**src/rtl/mpmc9_resv_table.sv**
```systemverilog
// LR/SC reservation table for the mpmc9 controller: tracks NAR line reservations and answers SC requests.
// Optional reservation aging is compiled in with `define MPMC9_RESV_TIMEOUT_EN (lifetime TMO clocks).
module mpmc9_resv_table #(
    parameter int NAR = 2,
    parameter int TMO = 255
) (
    input  logic                  clk,
    input  logic                  rst_n,
    input  logic                  req_valid,
    output logic                  req_ready,
    input  logic [3:0]            req_ch,
    input  logic [1:0]            req_op,
    input  logic [31:0]           req_adr,
    output logic                  rsp_valid,
    output logic                  rsp_ok,
    output logic [NAR-1:0][3:0]   resv_ch,
    output logic [NAR-1:0][31:0]  resv_adr
);

    localparam int VPW = (NAR > 1) ? $clog2(NAR) : 1;
    localparam logic [3:0] CH_EMPTY = 4'hF;

    typedef enum logic [1:0] {OP_RD = 2'b00, OP_LR = 2'b01, OP_WR = 2'b10, OP_SC = 2'b11} op_e;

    if (NAR < 1 || NAR > 8 || TMO < 1 || TMO > 65535) begin : g_bad_param
        $error("mpmc9_resv_table: NAR must be 1..8 and TMO 1..65535");
    end

    // Only the line granule is stored; the low nibble of the output is constant zero.
    logic [NAR-1:0][3:0]  ch_q,  ch_d;
    logic [NAR-1:0][27:0] adr_q, adr_d;
    logic [VPW-1:0]       vp_q,  vp_d;
    logic                 ready_q;
    logic                 rsp_valid_q, rsp_valid_d;
    logic                 rsp_ok_q,    rsp_ok_d;
`ifdef MPMC9_RESV_TIMEOUT_EN
    localparam logic [15:0] TMO_AGE = 16'(TMO);
    logic [NAR-1:0][15:0] age_q, age_d;
`endif

    logic           accept;
    logic [NAR-1:0] match, own, empty;
    logic           sc_ok, lr_has_own, lr_has_empty;
    logic [VPW-1:0] lr_idx;
    logic           unused_adr_lsb;

    assign accept         = req_valid & ready_q;
    assign unused_adr_lsb = ^req_adr[3:0];

    always_comb begin
        for (int n = 0; n < NAR; n++) begin
            empty[n] = (ch_q[n] == CH_EMPTY);
            match[n] = !empty[n] && (adr_q[n] == req_adr[31:4]);
            own[n]   = !empty[n] && (ch_q[n] == req_ch);
        end
    end

    assign sc_ok        = |(match & own);
    assign lr_has_own   = |own;
    assign lr_has_empty = |empty;

    // LR target priority: the channel's own entry, then the lowest empty entry, then the victim.
    always_comb begin
        lr_idx = vp_q;
        if (lr_has_own) begin
            for (int n = 0; n < NAR; n++)
                if (own[n]) lr_idx = VPW'(n);
        end else if (lr_has_empty) begin
            for (int n = NAR - 1; n >= 0; n--)
                if (empty[n]) lr_idx = VPW'(n);
        end
    end

    // NOTE: every signal driven here gets a default first, so no path can infer a latch.
    always_comb begin
        ch_d        = ch_q;
        adr_d       = adr_q;
        vp_d        = vp_q;
        rsp_valid_d = 1'b0;
        rsp_ok_d    = rsp_ok_q;
`ifdef MPMC9_RESV_TIMEOUT_EN
        age_d = age_q;
        for (int n = 0; n < NAR; n++) begin
            if (!empty[n]) begin
                if (age_q[n] == TMO_AGE) begin
                    ch_d[n]  = CH_EMPTY;
                    adr_d[n] = '0;
                    age_d[n] = '0;
                end else begin
                    age_d[n] = age_q[n] + 16'd1;
                end
            end
        end
`endif
        // Request effects come after aging so an LR to an expiring entry wins.
        if (accept) begin
            case (op_e'(req_op))
                OP_LR: begin
                    ch_d[lr_idx]  = req_ch;
                    adr_d[lr_idx] = req_adr[31:4];
`ifdef MPMC9_RESV_TIMEOUT_EN
                    age_d[lr_idx] = '0;
`endif
                    if (!lr_has_own && !lr_has_empty)
                        vp_d = (vp_q == VPW'(NAR - 1)) ? '0 : vp_q + VPW'(1);
                end
                OP_WR: begin
                    for (int n = 0; n < NAR; n++) begin
                        if (match[n]) begin
                            ch_d[n]  = CH_EMPTY;
                            adr_d[n] = '0;
                        end
                    end
                end
                OP_SC: begin
                    rsp_valid_d = 1'b1;
                    rsp_ok_d    = sc_ok;
                    for (int n = 0; n < NAR; n++) begin
                        if (own[n] || (sc_ok && match[n])) begin
                            ch_d[n]  = CH_EMPTY;
                            adr_d[n] = '0;
                        end
                    end
                end
                default: ;
            endcase
        end
    end

    // NOTE: the table is a handful of flops, so it is reset directly to the empty state.
    always_ff @(posedge clk or negedge rst_n) begin
        if (!rst_n) begin
            ch_q        <= {NAR{CH_EMPTY}};
            adr_q       <= '0;
            vp_q        <= '0;
            ready_q     <= 1'b0;
            rsp_valid_q <= 1'b0;
            rsp_ok_q    <= 1'b0;
`ifdef MPMC9_RESV_TIMEOUT_EN
            age_q       <= '0;
`endif
        end else begin
            ch_q        <= ch_d;
            adr_q       <= adr_d;
            vp_q        <= vp_d;
            ready_q     <= 1'b1;
            rsp_valid_q <= rsp_valid_d;
            rsp_ok_q    <= rsp_ok_d;
`ifdef MPMC9_RESV_TIMEOUT_EN
            age_q       <= age_d;
`endif
        end
    end

    assign req_ready = ready_q;
    assign rsp_valid = rsp_valid_q;
    assign rsp_ok    = rsp_ok_q;

    always_comb begin
        resv_ch = ch_q;
        for (int n = 0; n < NAR; n++)
            resv_adr[n] = {adr_q[n], 4'h0};
    end

endmodule

```
**config.mk**
```make
export PLATFORM = asap7
export DESIGN_NAME = mpmc9_resv_table
export DESIGN_NICKNAME = d
export VERILOG_FILES = /design/src/rtl/mpmc9_resv_table.sv
export SDC_FILE = /design/constraint.sdc
export NUM_CORES = 1
export LEC_CHECK = 0
export BUFFER_PORTS_ARGS = -buffer_cell BUFx2_ASAP7_75t_R
export CAP_MARGIN = 20
export CORE_ASPECT_RATIO = 1.75
export CORE_UTILIZATION = 30
export CORNER = BC
export CTS_CLUSTER_SIZE = 40
export DETAILED_ROUTE_END_ITERATION = 10
export SLEW_MARGIN = 40
export SYNTH_ARGS = -nofsm -noshare
export SYNTH_HDL_FRONTEND = slang
export SYNTH_SLANG_ARGS = --single-unit
```
**constraint.sdc**
```tcl
# times in ps, capacitances in fF
create_clock -name clk -period 350 [get_ports clk]
set_input_delay 17.5 -clock clk [delete_from_list [all_inputs] [get_ports clk]]
set_output_delay 17.5 -clock clk [all_outputs]
set_load 3 [all_outputs]
```
# After elaboration in Yosys (flattened, before gate mapping)
# Cells that the tools add are included.
[totals]
out_inout_bits = 75
ff_bits = 68
wordCells = 73
in_bits = 41
[classes]
add_sub_neg = 1
mux = 25
bitwise = 2
magnitude_cmp = 2
n_reduce_logical = 22
n_eq_ne = 13
[ops]
columns = ["op", "count"]
rows = [
  ["56-bit one-hot mux with 3 select lines", 1],
  ["28-bit 2-to-1 mux", 5],
  ["56-bit bitwise mux", 1],
  ["28-bit equality test", 2],
  ["28-bit demux with 1-bit select", 1],
  ["8-bit one-hot mux with 3 select lines", 1],
  ["4-bit 2-to-1 mux", 5],
  ["1-bit 2-to-1 mux", 9],
  ["8-bit bitwise mux", 1],
  ["4-bit equality test", 2],
  ["4-bit equality test, second input constant", 2],
  ["1-bit logical AND", 8],
  ["2-bit != test, second input constant", 4],
  ["4-bit AND reduction", 2],
  ["2-bit OR reduction", 3],
  ["4-bit demux with 1-bit select", 1],
  ["2-bit equality test, second input constant", 2],
  ["1-bit logical NOT", 4],
  ["3-bit AND reduction", 1],
  ["3-bit nonzero test", 1],
  ["2-bit bitwise AND", 1],
  ["2-bit by 1-bit equality test with 1-bit output, second input constant", 1],
  ["1-bit logical OR", 2],
  ["1-bit by 2-bit less-than comparator with 1-bit output, second input constant", 1],
  ["4 further kinds", 4],
]

# Depth between registers and ports, before layout
[logic_depth]
word_depth = 12
mapped_depth = 8
depth_no_buf = 7

# Least setup slack after synthesis
# Ideal clock, no wire load.
[synth_timing]
path_kind = "reg2reg"
from = "register adr_q (netlist bit resv_adr[6])"
to = "register adr_q (netlist bit resv_adr[10])"
synth_period_minus_slack_ps = 264.9
slack_ps = 85.1
setup_time_ps = 14.7
arrival_ps = 250.2
required_ps = 335.3
n_path_buf = 1
path_stages_with_launch = 9
cell_sequence = "DFFASRHQNx1 XNOR2x2 OR4x1 OR5x1 OR5x1 OA221x2 NOR2x1 BUFx2 AO22x2"
[synth_via]
elab_chain_cells = 8
elab_cells_between_ends = 9
cone_classes = "eq/ne (3); bitwise (1); reduce/logical (5)"
[synth_lines]
columns = ["item", "line_no", "text"]
rows = [
  ["from (decl)", "31", "logic [NAR-1:0][27:0] adr_q, adr_d;"],
  ["from (signal assigned)", "144", "adr_q <= adr_d;"],
  ["28-bit equality test (*)", "53", "match[n] = !empty[n] && (adr_q[n] == req_adr[31:4]);"],
  ["1-bit logical AND (*)", "53", ""],
  ["2-bit bitwise AND", "58", "assign sc_ok = |(match & own);"],
  ["2-bit OR reduction", "58", ""],
  ["1-bit logical AND", "119", "if (own[n] || (sc_ok && match[n])) begin"],
  ["1-bit logical OR", "119", ""],
  ["2-bit != test (no source line)", "-", ""],
  ["4-bit AND reduction (no source line) (*)", "-", ""],
]
# Mark *: on every way between the ends. The rest lies on a longest branch, timed or not.
# A chain may end at the register's enable or synchronous reset.

# Final worst setup path
[layout_timing]
from = "register adr_q (netlist bit resv_adr[6])"
to = "register adr_q (netlist bit resv_adr[21])"
# Same word-level chain as after synthesis.

==> reports/results.tsv <==
metric	value	unit
tritoncts	done	
finalNonFillerCells	725	
critPathBufInv	0	
setup_viol	0	
crit_family	compound AO/OA/AOI/OAI gates	
holdCritPathClass	in -> reg	
slowest_stage	AO21x2	
io_buffers	103	
skew	3.19	ps
powerDensity	23100	nW/um^2
fmax	3.29	GHz
detail_route.iter0.violations	53	
critPathMaxFanout	32	
period_share	86.9	%
die_w	12.3	um
irDropWorstVdd	4.62	mV
use_m4	1.81	%
clkTransAtPathRegs	17	ps
place_inst	643	
clock_latency	48	ps
critPathArrivalTime	347	ps
diodes	0	
globalRouteTotalUtil	7.47	%
path_cells	XNOR2x2 -> OR4x1 -> OR5x1 -> OR5x1 -> OA221x2 -> AO21x2 -> AO22x2	
critPathRequiredTime	393	ps
total_power	1.75	mW
syn_avg_cell_area	0.160	um^2
fin_crit	304	ps
place_area	69.1	um^2
drc	0	
cpMostUsedCell	OR5x1	
slowest_delay	54	ps
viasPerCell	5.80	
grtUsagem3	16.7	%
io_pins	116	
syn_area	55.7	um^2
grt_pass1_vias	4263	
synth_fa_ha_area_share	0	%
fp.dieH	20.0	um
hpwl	1100	um
maxCapViolCount	0	
wl	1490	um
htreeDepth	3	
worstSetupEndpointType	register	
busiest_layer	M3	
cts_made_buffers	9	
tns	0	ps
ys_ff_latch	68	
fin_area	75.7	um^2
clock_sinks	68	
grt_pass1_wl	2260	um
synth-compound-area-share	18.1	%
status	complete, no violations	
nFillCells	938	
synth_xor_area_share	18.7	%
drv_slew	0	
hold_viol_final	0	
rsz0062_at_grt	false	
critical_path_class	reg -> reg	
nNetsFinal	630	
yosys.area_share.simple	7.61	%
area_delta_synth_final	35.8	%
cts_resized	0	
cts_buffer_depth	2	
synth_comb_area_leader	XOR/XNOR gates	
grt_max_degree	40	
grtUsagem2	13.9	%
ant_nets	0	
drtPass1Iterations	4	
timing_worst_slew_pin_value	144	ps
die_area	246	um^2
ys_types	30	
cp-start-kind	register	
root_buffer	BUFx4	
routedWlPerCell	2.05	um
ys_seq_area_share	46.2	%
yosysWarnings	1	
core	183	um^2
start_util	30.5	%
syn_inst	349	
drive_gt1_share	49.2	%
overflow	0	
num_vias	4204	
place_congestion	0.549	
relSlewSlack	55.1	%
row_count	66	
post-route-util	41.4	%
leakagePower	36.5	nW
worst paths after layout:
| path | start | end | slack [ps] | depth (start not counted) |
|---|---|---|---|---|
| max in group asynchronous | rst_n | resv_adr[49] | 253 | 3 |
| worst max-delay path | resv_adr[6] | resv_adr[21] | 46 | 7 |
| worst max register to register | resv_adr[6] | resv_adr[21] | 46 | 7 |
| worst min register to register | resv_ch[3] | resv_ch[3] | 45 | 1 |
| min in group asynchronous | rst_n | resv_adr[39] | 5 | 2 |
| worst min-delay path | req_op[0] | rsp_valid | 5 | 3 |
through the flow:
stage,hold slack [ps],worst slack (ps)
floorplan,-8.29,85.1
global placement,36.0,49.3
detailed placement,36.3,48.9
CTS,0.570,45.4
global route,2.13,35.6
finish,4.66,45.9
area by class of cell:
| cell class | instances | area [um^2] | share of cell area [%] |
|---|---|---|---|
| inverters | 75 | 3.28 | 4.34 |
| repair buffers | 176 | 12.9 | 17.1 |
| tie cells | 77 | 3.37 | 4.45 |
| clock buffers | 12 | 1.50 | 1.98 |
| multi-input cells | 182 | 24.7 | 32.7 |
| flip-flops and latches | 68 | 25.8 | 34.1 |
| well taps | 132 | 3.85 | 5.09 |
| clock inverters | 3 | 0.233 | 0.308 |
cells in the final DEF (no fill, tap or decap), types with 8 or more instances in the layout:
| cell type | n |
|---|---|
| INVx1 | 75 |
| TIEHIx1 | 69 |
| AO22x2 | 26 |
| DFFASRHQNx1 | 68 |
| AO22x1 | 30 |
| TIELOx1 | 8 |
| XOR2x2 | 15 |
| BUFx4 | 9 |
| XNOR2x2 | 50 |
| BUFx2 | 170 |
| OR4x1 | 13 |
| NAND2x1 | 8 |
registers in the layout, summed over array words and instances (netlist names):
signal     flops
resv_ch        8
rsp_valid      1
rsp_ok         1
req_ready      1
vp_q           1
resv_adr      56
cell families (layout without fill, tap and decap cells):
| kind of cell | Yosys count | after routing |
|---|---|---|
| XOR/XNOR | 65 | 65 |
| AND/OR/NAND/NOR | 44 | 44 |
| AO/OA/AOI/OAI | 73 | 73 |
| other | 2 | 77 |
| flip-flops | 68 | 68 |
| buffers and inverters | 97 | 266 |
worst min-delay path: stages:
cell    delay, ps
BUFx2          17
AND3x1         16
BUFx2          14
routing by layer:
metal / wire length (um) / vias up
M1: - / 1550
M2: 487 / 2342
M3: 810 / 227
M4: 97 / 85
M5: 91 / 0
M6: 0 / 0
M7: 0 / -
repair_timing:
item                                   CTS  global route
endpoints found under the hold margin   90             1
hold buffers                            66             1
setup buffers                            0             0
cells in the mapped netlist:
master | count | area share, %
OR3x2 | 1 | 0.18
TIELOx1 | 1 | 0.078
AO21x2 | 1 | 0.18
AO31x2 | 1 | 0.42
TIEHIx1 | 1 | 0.078
BUFx3 | 2 | 0.31
OR5x1 | 3 | 0.63
AOI22x1 | 7 | 1.8
INVx1 | 75 | 5.9
NOR2x1 | 1 | 0.16
AOI21x1 | 1 | 0.21
OAI22x1 | 1 | 0.26
AND3x1 | 3 | 0.47
OR3x1 | 4 | 0.63
BUFx6f | 3 | 0.78
OR4x1 | 13 | 2.4
OR2x2 | 1 | 0.16
AND4x1 | 7 | 1.3
AO22x2 | 26 | 6.8
OAI21x1 | 1 | 0.21
AO21x1 | 2 | 0.31
NAND2x1 | 8 | 1.3
AND2x2 | 3 | 0.47
XNOR2x2 | 50 | 14
AO22x1 | 30 | 7.1
DFFASRHQNx1 | 68 | 46
OA221x2 | 1 | 0.42
BUFx2 | 17 | 2.2
XOR2x2 | 15 | 4.3
OA21x2 | 2 | 0.37
power by group:
group          internal, mW  leakage [nW]  switching [mW]
Combinational         0.502          27.5           0.431
Clock                 0.111          1.38           0.109
Sequential            0.479          7.62           0.117
Total                  1.09          36.5           0.657
No activity file was read; power rests on OpenSTA's default activity.
